**src/rtl/ser_frame_ctrl_if.sv**
```systemverilog
// ---------------------------------------------------------------------------
// ser_frame_ctrl_if
// Sample-word handshake between the radio sample capture (master) and the
// frame scheduler (slave).
//   DIN        sample word, WORD_W bits
//   DIN_VALID  DIN carries a sample this cycle
//   DIN_READY  scheduler FIFO can accept a word this cycle
// ---------------------------------------------------------------------------
interface ser_frame_ctrl_if #(
    parameter int WORD_W = 8
) ();
    logic [WORD_W-1:0] DIN;
    logic              DIN_VALID;
    logic              DIN_READY;

    modport master (output DIN, output DIN_VALID, input  DIN_READY);
    modport slave  (input  DIN, input  DIN_VALID, output DIN_READY);
endinterface

```
**src/rtl/ser_frame_ctrl.sv**
```systemverilog
// ---------------------------------------------------------------------------
// ser_frame_ctrl
// Frame scheduler for the radio serial link. Buffers sample words in a
// 2-entry FIFO and emits SYNC_WORD followed by FRAME_LEN sample words, MSB
// first, one bit per SYS_CLK. A missing sample is replaced by FILL_WORD.
// Ports:
//   SYS_CLK    bit clock, all logic on rising edge
//   RST        synchronous reset, active high
//   EN         run enable, looked at only in IDLE and at frame end
//   din_if     sample-word handshake (slave side)
//   DATA_OUT   serial bit (registered)
//   SYNC       high while a header bit is on DATA_OUT (registered)
//   BUSY       high while a frame is being sent
//   OVERFLOW   sticky: a word was offered while the FIFO was full
//   UNDERRUN   sticky: FILL_WORD was sent at least once
//   FRAME_CNT  completed frames, wraps
// ---------------------------------------------------------------------------
module ser_frame_ctrl #(
    parameter int                WORD_W    = 8,
    parameter int                FRAME_LEN = 64,
    parameter logic [WORD_W-1:0] SYNC_WORD = 8'hA5,
    parameter logic [WORD_W-1:0] FILL_WORD = 8'h00
) (
    input  logic                   SYS_CLK,
    input  logic                   RST,
    input  logic                   EN,
    ser_frame_ctrl_if.slave        din_if,
    output logic                   DATA_OUT,
    output logic                   SYNC,
    output logic                   BUSY,
    output logic                   OVERFLOW,
    output logic                   UNDERRUN,
    output logic [15:0]            FRAME_CNT
);
    localparam int BI_W = $clog2(WORD_W);
    localparam int WC_W = (FRAME_LEN > 1) ? $clog2(FRAME_LEN) : 1;
    localparam logic [BI_W-1:0] LAST_BIT  = BI_W'(WORD_W - 1);
    localparam logic [WC_W-1:0] LAST_WORD = WC_W'(FRAME_LEN - 1);

    typedef enum logic [1:0] {IDLE, HDR, DATA} state_t;

    state_t            state_q;
    logic [WORD_W-1:0] shreg_q;
    logic [BI_W-1:0]   bit_idx_q;
    logic [WC_W-1:0]   word_cnt_q;
    logic              data_out_q, sync_q, busy_q, overflow_q, underrun_q;
    logic [15:0]       frame_cnt_q;

    // 2-entry FIFO storage and pointers
    logic [WORD_W-1:0] mem_q [2];
    logic              wr_ptr_q, rd_ptr_q;
    logic [1:0]        count_q;

    logic              ready;
    logic              push;
    logic              load_word;
    logic              pop;
    logic              fifo_empty;
    logic [WORD_W-1:0] next_word;

    // READY comes from the stored count only: a pop in the same cycle does
    // not free a slot early.
    assign ready            = (count_q != 2'd2);
    assign din_if.DIN_READY = ready;
    assign push             = din_if.DIN_VALID && ready;
    assign fifo_empty       = (count_q == 2'd0);

    // A new sample word is needed on the cycle the current word's last bit is
    // on the line: end of header, or end of a data word that is not the last.
    always_comb begin
        load_word = 1'b0;
        if (bit_idx_q == LAST_BIT) begin
            if (state_q == HDR)
                load_word = 1'b1;
            else if (state_q == DATA && word_cnt_q < LAST_WORD)
                load_word = 1'b1;
        end
        pop       = load_word && !fifo_empty;
        next_word = fifo_empty ? FILL_WORD : mem_q[rd_ptr_q];
    end

    generate
        for (genvar gi = 0; gi < 2; gi++) begin : g_fifo_mem
            always_ff @(posedge SYS_CLK) begin
                if (push && wr_ptr_q == 1'(gi))
                    mem_q[gi] <= din_if.DIN;
            end
        end
    endgenerate

    always_ff @(posedge SYS_CLK) begin
        if (RST) begin
            state_q     <= IDLE;
            shreg_q     <= '0;
            bit_idx_q   <= '0;
            word_cnt_q  <= '0;
            data_out_q  <= 1'b0;
            sync_q      <= 1'b0;
            busy_q      <= 1'b0;
            overflow_q  <= 1'b0;
            underrun_q  <= 1'b0;
            frame_cnt_q <= '0;
            wr_ptr_q    <= 1'b0;
            rd_ptr_q    <= 1'b0;
            count_q     <= '0;
        end else begin
            count_q <= count_q + {1'b0, push} - {1'b0, pop};
            if (push) wr_ptr_q <= ~wr_ptr_q;
            if (pop)  rd_ptr_q <= ~rd_ptr_q;
            if (din_if.DIN_VALID && !ready) overflow_q <= 1'b1;

            case (state_q)
                IDLE: begin
                    data_out_q <= 1'b0;
                    sync_q     <= 1'b0;
                    if (EN && !fifo_empty) begin
                        shreg_q    <= SYNC_WORD;
                        data_out_q <= SYNC_WORD[WORD_W-1];
                        sync_q     <= 1'b1;
                        busy_q     <= 1'b1;
                        bit_idx_q  <= '0;
                        state_q    <= HDR;
                    end
                end
                HDR, DATA: begin
                    if (load_word) begin
                        shreg_q    <= next_word;
                        data_out_q <= next_word[WORD_W-1];
                        sync_q     <= 1'b0;
                        bit_idx_q  <= '0;
                        word_cnt_q <= (state_q == HDR) ? '0 : word_cnt_q + 1'b1;
                        if (fifo_empty) underrun_q <= 1'b1;
                        state_q    <= DATA;
                    end else if (bit_idx_q == LAST_BIT) begin
                        // Last bit of the last data word: frame done.
                        frame_cnt_q <= frame_cnt_q + 16'd1;
                        bit_idx_q   <= '0;
                        if (EN) begin
                            // Back-to-back header, even with an empty FIFO.
                            shreg_q    <= SYNC_WORD;
                            data_out_q <= SYNC_WORD[WORD_W-1];
                            sync_q     <= 1'b1;
                            state_q    <= HDR;
                        end else begin
                            data_out_q <= 1'b0;
                            sync_q     <= 1'b0;
                            busy_q     <= 1'b0;
                            state_q    <= IDLE;
                        end
                    end else begin
                        shreg_q    <= shreg_q << 1;
                        data_out_q <= shreg_q[WORD_W-2];
                        bit_idx_q  <= bit_idx_q + 1'b1;
                    end
                end
                default: state_q <= IDLE;
            endcase
        end
    end

    assign DATA_OUT  = data_out_q;
    assign SYNC      = sync_q;
    assign BUSY      = busy_q;
    assign OVERFLOW  = overflow_q;
    assign UNDERRUN  = underrun_q;
    assign FRAME_CNT = frame_cnt_q;
endmodule
```
**src/flat_wrapper.sv**
```systemverilog
// flat-port wrapper written by rule: the top's interface ports become plain ports
module ser_frame_ctrl_flat 
#(
    parameter int                WORD_W    = 8,
    parameter int                FRAME_LEN = 64,
    parameter logic [WORD_W-1:0] SYNC_WORD = 8'hA5,
    parameter logic [WORD_W-1:0] FILL_WORD = 8'h00
)
  (SYS_CLK, RST, EN, DATA_OUT, SYNC, BUSY, OVERFLOW, UNDERRUN, FRAME_CNT, din_if_DIN, din_if_DIN_VALID, din_if_DIN_READY);
  ser_frame_ctrl_if #(.WORD_W(WORD_W)) din_if_i ();
  input  logic SYS_CLK;
  input  logic RST;
  input  logic EN;
  output logic DATA_OUT;
  output logic SYNC;
  output logic BUSY;
  output logic OVERFLOW;
  output logic UNDERRUN;
  output logic [15:0] FRAME_CNT;
  input wire logic [$bits(din_if_i.DIN)-1:0] din_if_DIN;
  input wire logic [$bits(din_if_i.DIN_VALID)-1:0] din_if_DIN_VALID;
  output wire logic [$bits(din_if_i.DIN_READY)-1:0] din_if_DIN_READY;
  assign din_if_i.DIN = din_if_DIN;
  assign din_if_i.DIN_VALID = din_if_DIN_VALID;
  assign din_if_DIN_READY = din_if_i.DIN_READY;
  ser_frame_ctrl #(.WORD_W(WORD_W), .FRAME_LEN(FRAME_LEN), .SYNC_WORD(SYNC_WORD), .FILL_WORD(FILL_WORD)) u_core (.SYS_CLK(SYS_CLK), .RST(RST), .EN(EN), .din_if(din_if_i), .DATA_OUT(DATA_OUT), .SYNC(SYNC), .BUSY(BUSY), .OVERFLOW(OVERFLOW), .UNDERRUN(UNDERRUN), .FRAME_CNT(FRAME_CNT));
endmodule
```
**config.mk**
```make
export PLATFORM = ihp-sg13g2
export DESIGN_NAME = ser_frame_ctrl_flat
export DESIGN_NICKNAME = d
export VERILOG_FILES = /design/src/rtl/ser_frame_ctrl_if.sv /design/src/rtl/ser_frame_ctrl.sv /design/src/flat_wrapper.sv
export SDC_FILE = /design/constraint.sdc
export NUM_CORES = 1
export LEC_CHECK = 0
export BUFFER_PORTS_ARGS = -buffer_cell sg13g2_buf_1
export CORE_UTILIZATION = 50
export DETAILED_ROUTE_END_ITERATION = 6
export PLACE_DENSITY_LB_ADDON = 0.2
export RECOVER_POWER = 25
export SLEW_MARGIN = 20
export SYNTH_ARGS = -nofsm -noshare
export SYNTH_HDL_FRONTEND = slang
export SYNTH_SLANG_ARGS = --single-unit
```
**constraint.sdc**
```tcl
create_clock -name SYS_CLK -period 1.9 [get_ports SYS_CLK]
set_input_delay 0.38 -clock SYS_CLK [delete_from_list [all_inputs] [get_ports SYS_CLK]]
set_output_delay 0.38 -clock SYS_CLK [all_outputs]
set_load 0.005 [all_outputs]
```
==> results of run 1 <==
placed cells by master, fill, tap and decap left out, types with 10 or more instances in the layout:
master	Yosys	layout
a21oi_1	21	21
buf_1	14	51
buf_8	0	16
dfrbpq_1	60	60
inv_1	17	21
mux2_1	28	28
nand2_1	19	19
nor2_1	40	40
nor3_1	11	11
o21ai_1	22	22
tiehi	1	60
xnor2_1	10	10
registers in the layout, indices dropped and copies added (netlist names), named ones only:
register           count
u_core.BUSY            1
u_core.DATA_OUT        1
u_core.FRAME_CNT      16
u_core.OVERFLOW        1
u_core.SYNC            1
u_core.UNDERRUN        1
u_core.bit_idx_q       3
u_core.count_q         2
u_core.mem_q          16
u_core.rd_ptr_q        1
u_core.shreg_q         7
u_core.state_q         2
u_core.word_cnt_q      6
u_core.wr_ptr_q        1
path summary, 6_finish.rpt:
check,slack [ns],start,cells after the start,end
setup reg to reg,0.31,u_core.word_cnt_q[0]$_SDFFE_PP0P_,5,u_core.word_cnt_q[2]$_SDFFE_PP0P_
setup / recovery,0.31,u_core.word_cnt_q[0]$_SDFFE_PP0P_,5,u_core.word_cnt_q[2]$_SDFFE_PP0P_
hold / removal,0.25,din_if_DIN[4],2,u_core.mem_q[0][4]$_DFFE_PP_
hold reg to reg,0.30,u_core.UNDERRUN$_SDFFE_PP0P_,2,u_core.UNDERRUN$_SDFFE_PP0P_
layer usage:
metal   routed length (um)  share of wire (%)
Metal5                  12               0.13
Metal2                5030                 53
Metal3                4140                 44
Metal4                 254                2.7
area by class of cell:
type / instances / area [um2] / share of cell area (%)
Clock buffer: 17 / 392 / 5.88
Multi-Input combinational cell: 221 / 2410 / 36.2
Timing Repair Buffer: 51 / 370 / 5.55
Tie cell: 60 / 435 / 6.53
Sequential cell: 60 / 2940 / 44.1
Clock inverter: 4 / 21.8 / 0.327
Inverter: 17 / 92.5 / 1.39
stage by stage:
stage               setup WS (ns)  cell area [um2]  power, mW  utilization (%)  instances
CTS                         0.356             6660       3.14             62.1        430
finish                      0.310             6660       3.11             62.1        430
global placement            0.355             6250       2.12             58.3        409
detailed placement          0.368             6250       2.13             58.3        409
floorplan                   0.590             5980       2.07                -        372
global route                0.219             6660       3.23             62.1        430
cell families after synthesis:
kind of cell | count (synthesis) | share of synthesized area [%]
compound gates | 61 | 11.3
xor+xnor | 18 | 4.70
buf+inv | 31 | 3.50
flops | 60 | 52.9
mux | 28 | 9.15
other cells | 1 | 0.131
simple gates | 114 | 18.3
power by group through the flow:
stage / logic, mW / registers (mW) / clock network [mW]
2_1_floorplan: 0.156 / 1.92 / 0
3_3_place_gp: 0.194 / 1.93 / 0
3_5_place_dp: 0.198 / 1.94 / 0
4_1_cts: 0.200 / 1.92 / 1.02
5_1_grt: 0.225 / 1.93 / 1.07
6_report: 0.199 / 1.92 / 0.999
critical path, stage by stage, from the launching register on:
cell      delay, ns
dfrbpq_1       0.25
nand4_1        0.34
o21ai_1        0.35
a21oi_2        0.21
mux2_1         0.17
nor4_2         0.13
==> results.ini, run 1 <==
[status]
status = complete, but fails checks
violations = max-fanout violations

[grt]
gr-usage-metal4_pct = 0.118
use_metal2_pct = 17.9
grt_pass1_wl_mm = 15.5
use_metal3_pct = 11.0
overflow = 0
grt.busiest_layer = Metal2
antenna_found_initial = 0
grt_pass1_vias = 2573
track_usage_pct = 7.06
grt_max_degree = 17

[sta]
slew_headroom_pct = 86.1
whs_ns = 0.247
timing.final.max_slew_violations = 0
hold_viol = 0
finalCritPeriodShare_pct = 83.7
fin_crit_ns = 1.59
tns_ns = 0
fmax_mhz = 629
worstMarginPinSlew_ns = 0.349
skew_ns = 0.00567
drv_fanout = 1
setup_violations = 0
rsz0062_at_grt = false

[run]
max_cap_violations = 0

[placed_design]
io_buffers = 33
place.gp.congestion = 0.473
dpl.hpwl_mm = 7.20

[synthesis]
synth_top_area_share_pct = 52.9
ys_seq_elements = 60
yosys.area.top_type = dfrbpq_1
netlist_area_mm2 = 0.00555
synth.most_common_cell = dfrbpq_1
synthFlopType = dfrbpq_1
yosys-top-cells-area = dfrbpq_1 53%, mux2_1 9.1%, nor2_1 5.2%
synth.cells.most_frequent = 60 x dfrbpq_1, 40 x nor2_1, 28 x mux2_1
syn_avg_cell_area_um2 = 17.7
syn_inst = 313
yosysSeqAreaShare_pct = 52.9
yosysWarningCount = 1
ys_types = 27

[finish]
nNetsFinal = 440
insertedDiodeCount = 0
nFillCells = 555
area_delta_synth_final_pct = 20.0
drive_gt1_share_pct = 4.88

[floorplanning]
ios = 34
start_util_pct = 51.8
core_mm2 = 0.0107
die_h_um = 140
die_w_um = 140
die-area_mm2 = 0.0197
core.rowCount = 27
tap_cells = 0

[pwr]
comb_power_share_pct = 6.4
seqPwrFrac_pct = 61.5
p_per_area_mw_per_mm2 = 467
clkPwrFrac_pct = 32.1
internal_power_mw = 2.61
p_sw_share_pct = 16.1
peakVddDrop_v = 0.00266
power.switching_uw = 501
p_leak_nw = 284

[worst_setup_path]
worstPathArrival_ns = 1.79
cp.required_ns = 2.10
crit_path_end_kind = flip-flop
worstSetupStartpointType = flip-flop
timing.critical_path.fanout_max = 8
critPathKind = flip-flop to flip-flop

[cts]
clkTransAtPathRegs_ns = 0.03
cts_root_buf = buf_4
postCtsSetupRepairBufs = 0
cts_tree = done
cts_resized = 0
cts_made_buffers = 17
cts_hold_buffers = 0
clock-sinks = 60
insertion_delay_ns = 0.33
cts-htree-levels = 4
clk_path_buf_depth = 2

[route]
totalWireLength_mm = 9.43
vias_per_cell = 5.73
via_count = 2463
first_pass_iters = 4
wl_per_cell_um = 21.9
postRouteAntennaNets = 0
drt_iter0_drc = 126
drcViolationCount = 0

[worst_hold_path]
hp-class = input pin to flip-flop

Note: power is estimated with default switching activity, not from simulation.
==> inputs of run 2 (changes only) <==
--- a/config.mk
+++ b/config.mk
@@ -5,6 +5,7 @@
 export SDC_FILE = /design/constraint.sdc
 export NUM_CORES = 1
 export LEC_CHECK = 0
+export ABC_AREA = 1
 export BUFFER_PORTS_ARGS = -buffer_cell sg13g2_buf_1
 export CORE_UTILIZATION = 50
 export DETAILED_ROUTE_END_ITERATION = 6
==> constraint.sdc (replaced) <==
create_clock -name SYS_CLK -period 1.4 [get_ports SYS_CLK]
set_input_delay 0.28 -clock SYS_CLK [delete_from_list [all_inputs] [get_ports SYS_CLK]]
set_output_delay 0.28 -clock SYS_CLK [all_outputs]
set_load 0.005 [all_outputs]
==> run 2 against run 1 <==
The run still ends with max-fanout violations unresolved; clock power increased by 35%; hold slack worse by 0.12 ns; critical endpoint is now u_core.shreg_q[3]$_SDFFE_PP0P_; sequential share of layout area is 0.64 points lower; largest cell class unchanged; core utilization increased by 1.6 points; critical path type unchanged.
==> results.ini, run 2 <==
[synthesis]
yosysSeqAreaShare_pct = 53.5  ; +0.56 points
syn_avg_cell_area_um2 = 15.2  ; -14%
yosysWarningCount = 1  ; unchanged
synth_top_area_share_pct = 53.5  ; +0.56 points
netlist_area_mm2 = 0.00550  ; -1.0%
synthFlopType = dfrbpq_1
ys_types = 29  ; +7.4%
synth.most_common_cell = dfrbpq_1
syn_inst = 362  ; +16%
ys_seq_elements = 60  ; unchanged
synth.cells.most_frequent = 60 x dfrbpq_1, 52 x inv_1, 50 x nand2_1
yosys-top-cells-area = dfrbpq_1 53%, a21oi_1 6.6%, nand2_1 6.6%
yosys.area.top_type = dfrbpq_1

[floorplanning]
die_w_um = 140  ; -0.40%
core.rowCount = 27  ; unchanged
die-area_mm2 = 0.0196  ; -0.79%
ios = 34  ; unchanged
die_h_um = 140  ; -0.40%
start_util_pct = 51.7  ; -0.069 points
tap_cells = 0  ; unchanged
core_mm2 = 0.0106  ; -0.91%

[worst_hold_path]
whs_path_depth = 3  ; +1
hp-class = input pin to flip-flop

[sta]
finalCritPeriodShare_pct = 95.5  ; +12 points
hold_viol = 0  ; unchanged
timing.final.max_slew_violations = 0  ; unchanged
fin_crit_ns = 1.34  ; -0.253 ns
slew_headroom_pct = 89.7  ; +3.6 points
worstMarginPinSlew_ns = 0.258  ; -0.0909 ns
tns_ns = 0  ; unchanged
drv_fanout = 1  ; unchanged
skew_ns = 0.00709  ; +0.00142 ns
fmax_mhz = 748  ; +19%
setup_slack_ns = 0.0629  ; -0.247 ns
setup_violations = 0  ; unchanged
rsz0062_at_grt = true

[cts]
insertion_delay_ns = 0.33  ; about the same
clk_path_buf_depth = 2  ; unchanged
cts_root_buf = buf_4
clkTransAtPathRegs_ns = 0.03  ; about the same
cts_hold_buffers = 0  ; unchanged
cts-htree-levels = 4  ; unchanged
cts_made_buffers = 17  ; unchanged
cts_tree = done
clock-sinks = 60  ; unchanged

[placed_design]
place.gp.congestion = 0.472  ; -0.13%
dpl.hpwl_mm = 6.99  ; -3.0%
io_buffers = 33  ; unchanged
pre_cts_slack_ns = 0.0586  ; -0.310 ns
placed_cells = 469  ; +15%

[worst_setup_path]
critPathKind = flip-flop to flip-flop
cp_num_buf_inv = 1  ; +1
crit_path_cell_trace = nand2_2, nor3_2, nand2_1, nor2_2, nand2_2, o21ai_1, buf_4, nand2_1, nand3_1, and2_1
timing.critical_path.fanout_max = 8  ; unchanged
crit_cells = 10  ; +5
crit_path_end_kind = flip-flop
worst_path_largest_cell_delay_ns = 0.21  ; -0.14 ns
path_delay_family = simple AND/OR/NAND/NOR gates
regToRegSetupSlack_ns = 0.06  ; -0.25 ns
slowest_stage = dfrbpq_2
worstSetupStartpointType = flip-flop
cp.required_ns = 1.61  ; -0.49 ns
reg2reg_depth = 10  ; +5
worstPathArrival_ns = 1.55  ; -0.24 ns

[route]
top_layer_used = Metal4
vias_per_cell = 5.22  ; -8.9%
via_count = 2598  ; +5.5%
wl_metal2_mm = 4.95  ; -1.6%
first_pass_iters = 4  ; unchanged
wl_metal3_mm = 3.69  ; -11%
drt_iter0_drc = 171  ; +36%
drcViolationCount = 0  ; unchanged
wl_per_cell_um = 17.9  ; -18%
totalWireLength_mm = 8.92  ; -5.4%
dr_wl_metal4_um = 278  ; +9.4%
postRouteAntennaNets = 0  ; unchanged

[pwr]
clkPwrFrac_pct = 31.9  ; -0.2 points
comb_power_share_pct = 7.6  ; +1.2 points
power.switching_uw = 717  ; +43%
p_per_area_mw_per_mm2 = 626  ; +34%
seqPwrFrac_pct = 60.6  ; -0.9 points
power_mw = 4.24  ; +36%
p_leak_nw = 270  ; -4.9%
internal_power_mw = 3.52  ; +35%
p_sw_share_pct = 16.9  ; +0.81 points
peakVddDrop_v = 0.00748  ; +180%

[status]
status = complete, but fails checks
violations = max-fanout violations

[grt]
grt_pass1_wl_mm = 15.0  ; -3.2%
grt_max_degree = 17  ; unchanged
grt_pass1_vias = 2655  ; +3.2%
overflow = 0  ; unchanged
track_usage_pct = 6.78  ; -0.28 points
antenna_found_initial = 0  ; unchanged

[finish]
final_cell_mix = 60 x tiehi, 59 x buf_1, 58 x dfrbpq_1
fin_cells = 498  ; +16%
drive_gt1_share_pct = 11.0  ; +6.2 points
nFillCells = 561  ; +1.1%
fin_util_pct = 63.7  ; +1.6 points
nNetsFinal = 508  ; +15%
insertedDiodeCount = 0  ; unchanged
final_common_cell = tiehi
area_delta_synth_final_pct = 23.2

[run]
max_cap_violations = 0  ; unchanged

[run 2: cell count changes after synthesis, sizes merged, moves of 7 or more]
cell,previous run,this run
xnor2,10,3
inv,17,54
nor2b,2,13
a21oi,23,40
nor3,11,21
nor4,9,0
nand2,19,59
xor2,8,1
mux2,28,4
[run 2: final timing paths]
| kind | from | end |
|---|---|---|
| min | din_if_DIN[0] | u_core.mem_q[1][0]$_DFFE_PP_ |
| max reg2reg | u_core.word_cnt_q[0]$_SDFFE_PP0P_ | u_core.shreg_q[3]$_SDFFE_PP0P_ |
| min reg2reg | u_core.mem_q[0][6]$_DFFE_PP_ | u_core.mem_q[0][6]$_DFFE_PP_ |
| max | u_core.word_cnt_q[0]$_SDFFE_PP0P_ | u_core.shreg_q[3]$_SDFFE_PP0P_ |
[run 2: repair_timing]
item	CTS	global route
endpoints found under the hold margin	0	0
setup endpoints to repair	0	18
setup buffers	0	8
resized for setup	0	10
[run 2: layer usage]
metal / global-route usage [%] / vias to the layer above
Metal5: 0 / -
Metal2: 17.6 / 1117
Metal3: 10.4 / 53
Metal4: 0 / 0
Metal1: - / 1428
[run 2: tightest hold or removal path, stage by stage]
cell     delay [ns]
buf_1          0.05
inv_1          0.04
a21oi_1        0.05
[run 2: power groups by stage]
| stage | Sequential [mW] | Clock [mW] | Combinational, mW |
|---|---|---|---|
| 6_report | 2.57 | 1.35 | 0.321 |
| 5_1_grt | 2.58 | 1.46 | 0.366 |
| 4_1_cts | 2.57 | 1.38 | 0.313 |
| 3_5_place_dp | 2.59 | 0 | 0.312 |
| 3_3_place_gp | 2.58 | 0 | 0.305 |
| 2_1_floorplan | 2.57 | 0 | 0.231 |
[run 2: logic make-up (layout without fill, tap and decap cells)]
kind of cell | Yosys count | in the layout | share of synthesized area (%)
other cells | 1 | 60 | 0.132
mux | 4 | 4 | 1.32
flops | 60 | 60 | 53.5
xor+xnor | 4 | 4 | 1.06
compound gates | 68 | 68 | 11.8
simple gates | 161 | 161 | 25.1
buf+inv | 64 | 141 | 7.20
[run 2: through the flow]
stage                     area, um2  hold slack (ns)
after floorplan                5920            0.263
after global placement         6270            0.278
after detailed placement       6270            0.283
after CTS                      6680            0.116
after global routing           6770            0.109
final                          6770            0.130
[run 2: final cells by class]
cell class | instances | area, um2 | area share, %
flip-flops and latches | 60 | 2940 | 43.5
inverters | 54 | 298 | 4.39
clock buffers | 17 | 392 | 5.79
tie cells | 60 | 435 | 6.43
clock inverters | 4 | 21.8 | 0.322
repair buffers | 66 | 513 | 7.58
multi-input cells | 237 | 2170 | 32.0
==> inputs of run 3 (changes only) <==
--- a/config.mk
+++ b/config.mk
@@ -7,7 +7,8 @@
 export LEC_CHECK = 0
 export ABC_AREA = 1
 export BUFFER_PORTS_ARGS = -buffer_cell sg13g2_buf_1
-export CORE_UTILIZATION = 50
+export CORE_UTILIZATION = 41
+export CTS_BUF_LIST = sg13g2_buf_4
 export DETAILED_ROUTE_END_ITERATION = 6
 export PLACE_DENSITY_LB_ADDON = 0.2
 export RECOVER_POWER = 25
==> run 3 against run 2 <==
The run still ends with max-fanout violations unresolved; register-to-register slack better by 0.08 ns; die area is 16% higher; sequential share of layout area is 1.4 points higher; routed wire length is 2.3% lower; via count is 5.4% lower; maximum frequency is 6.4% higher; cell count is 1.2% lower; critical path type unchanged; largest power group unchanged.
==> results.ini, run 3 (synthesis results as in run 2) <==
[grt]
grt_pass1_vias = 2479  ; -6.6%
track_usage_pct = 5.62  ; -1.2 points
antenna_found_initial = 0  ; unchanged
overflow = 0  ; unchanged
grt_max_degree = 17  ; unchanged
grt_pass1_wl_mm = 14.2  ; -5.2%

[status]
status = complete, but fails checks
violations = max-fanout violations

[route]
vias_per_cell = 5.00  ; -4.2%
via_count = 2459  ; -5.4%
first_pass_iters = 4  ; unchanged
totalWireLength_mm = 8.72  ; -2.3%
drcViolationCount = 0  ; unchanged
wl_per_cell_um = 17.7  ; -1.1%
drt_iter0_drc = 141  ; -18%
postRouteAntennaNets = 0  ; unchanged

[pwr]
p_leak_nw = 426  ; +57%
power_mw = 3.73  ; -12%
p_sw_share_pct = 17.0  ; +0.13 points
clkPwrFrac_pct = 23.0  ; -8.9 points
comb_power_share_pct = 8.3  ; +0.7 points
power.switching_uw = 636  ; -11%
internal_power_mw = 3.09  ; -12%
p_per_area_mw_per_mm2 = 569  ; -9.0%
seqPwrFrac_pct = 68.7  ; +8.1 points
peakVddDrop_v = 0.00516  ; -31%

[worst_setup_path]
timing.critical_path.fanout_max = 6  ; -2
reg2reg_depth = 9  ; -1
cp.required_ns = 1.56  ; -0.05 ns
path_delay_family = simple AND/OR/NAND/NOR gates
worstSetupStartpointType = flip-flop
rr_startpoint = u_core.word_cnt_q[1]$_SDFFE_PP0P_
crit_path_cell_trace = nand2_2, nor3_2, nand2_1, nor2_1, nand2_2, o21ai_1, buf_2, a21o_1, a21oi_1
regToRegSetupSlack_ns = 0.14  ; +0.08 ns
critPathKind = flip-flop to flip-flop
cp_common_cell = nand2_2
worstPathArrival_ns = 1.41  ; -0.14 ns
worst_path_largest_cell_delay_ns = 0.21  ; about the same
slowest_stage = dfrbpq_1
cp_num_buf_inv = 1  ; unchanged
rr_endpoint = u_core.shreg_q[1]$_SDFFE_PP0P_
crit_path_end_kind = flip-flop

[sta]
whs_ns = 0.179  ; +0.0491 ns
finalCritPeriodShare_pct = 89.8  ; -5.7 points
hold_viol = 0  ; unchanged
tns_ns = 0  ; unchanged
timing.final.max_slew_violations = 0  ; unchanged
slew_headroom_pct = 90.8  ; +1.1 points
drv_fanout = 1  ; unchanged
rsz0062_at_grt = false
skew_ns = 0.00668  ; -0.000406 ns
fmax_mhz = 796  ; +6.4%
worstMarginPinSlew_ns = 0.231  ; -0.0277 ns
fin_crit_ns = 1.26  ; -0.0802 ns
setup_violations = 0  ; unchanged

[run]
max_cap_violations = 0  ; unchanged

[finish]
fin_area_mm2 = 0.00655  ; -3.2%
final_common_cell = tiehi
drive_gt1_share_pct = 9.96  ; -1.1 points
area_delta_synth_final_pct = 19.2
fin_util_pct = 50.2  ; -14 points
final_cell_mix = 60 x tiehi, 59 x dfrbpq_1, 56 x inv_1, 56 x buf_1, 49 x nand2_1
nNetsFinal = 502  ; -1.2%
insertedDiodeCount = 0  ; unchanged

[floorplanning]
tap_cells = 0  ; unchanged
core_mm2 = 0.0131  ; +23%
start_util_pct = 42.1  ; -9.6 points
core.rowCount = 30  ; +11%
die_h_um = 151  ; +7.8%
die_w_um = 151  ; +7.8%
ios = 34  ; unchanged
die-area_mm2 = 0.0227  ; +16%

[cts]
insertion_delay_ns = 0.28  ; -0.05 ns
clk_path_buf_depth = 2  ; unchanged
clock-sinks = 60  ; unchanged
cts-htree-levels = 4  ; unchanged
cts_root_buf = buf_4
clkTransAtPathRegs_ns = 0.04  ; about the same
cts_tree = done
cts_hold_buffers = 0  ; unchanged
cts_made_buffers = 17  ; unchanged

[worst_hold_path]
whs_path_depth = 3  ; unchanged
min_to = u_core.mem_q[1][0]$_DFFE_PP_
hp-class = input pin to flip-flop
min_from = din_if_DIN[0]

[placed_design]
placed_cell_area_mm2 = 0.00625  ; -0.29%
io_buffers = 33  ; unchanged
place.gp.congestion = 0.463  ; -1.8%
dpl.hpwl_mm = 6.92  ; -0.88%

-- run 3: tightest hold or removal path: stages --
cell and delay [ns]:
buf_1 0.05, inv_1 0.04, a21oi_1 0.05
-- run 3: final cells by class --
cell class                 count  area (um2)
clock buffer                  17         247
clock inverter                 4        21.8
sequential                    60        2940
fill                         786        6510
inverter                      54         298
tie                           60         435
multi-input combinational    237        2160
timing repair buffer          60         448
-- run 3: power groups by stage --
stage / clock [mW] / combinational, mW / sequential (mW)
6_report: 0.856 / 0.311 / 2.56
5_1_grt: 0.961 / 0.355 / 2.57
4_1_cts: 0.894 / 0.305 / 2.56
3_5_place_dp: 0 / 0.304 / 2.59
3_3_place_gp: 0 / 0.297 / 2.59
2_1_floorplan: 0 / 0.231 / 2.57
-- run 3: what timing repair did --
| action | 4_1_cts | 5_1_grt |
|---|---|---|
| setup buffers | 0 | 3 |
| endpoints found under the hold margin | 0 | 0 |
| endpoints found under the setup margin | 0 | 19 |
| resized for setup | 0 | 4 |
-- run 3: how the worst max path moves through the flow --
stage                                         to  slack, ns                               from  cells past startpoint
2_1_floorplan     u_core.shreg_q[3]$_SDFFE_PP0P_       0.28  u_core.word_cnt_q[0]$_SDFFE_PP0P_                     11
3_3_place_gp      u_core.shreg_q[4]$_SDFFE_PP0P_        0.1  u_core.word_cnt_q[0]$_SDFFE_PP0P_                      9
3_5_place_dp      u_core.shreg_q[1]$_SDFFE_PP0P_       0.04  u_core.word_cnt_q[0]$_SDFFE_PP0P_                      9
4_1_cts           u_core.shreg_q[4]$_SDFFE_PP0P_       0.02  u_core.word_cnt_q[0]$_SDFFE_PP0P_                      9
5_1_grt        u_core.FRAME_CNT[14]$_SDFFE_PP0P_       0.01  u_core.word_cnt_q[1]$_SDFFE_PP0P_                      8
6_report          u_core.shreg_q[1]$_SDFFE_PP0P_       0.14  u_core.word_cnt_q[1]$_SDFFE_PP0P_                      9
-- run 3: metal layers --
layer	routed length (um)	track usage, %
Metal4	110	0
Metal5	0	0
Metal3	3760	8.92
Metal2	4840	14.1
-- run 3: metrics by stage --
step | std cells | setup slack [ns]
global placement | 468 | 0.0995
finish | 492 | 0.143
detailed placement | 468 | 0.0433
floorplan | 421 | 0.284
CTS | 489 | 0.0220
global route | 492 | 0.0107
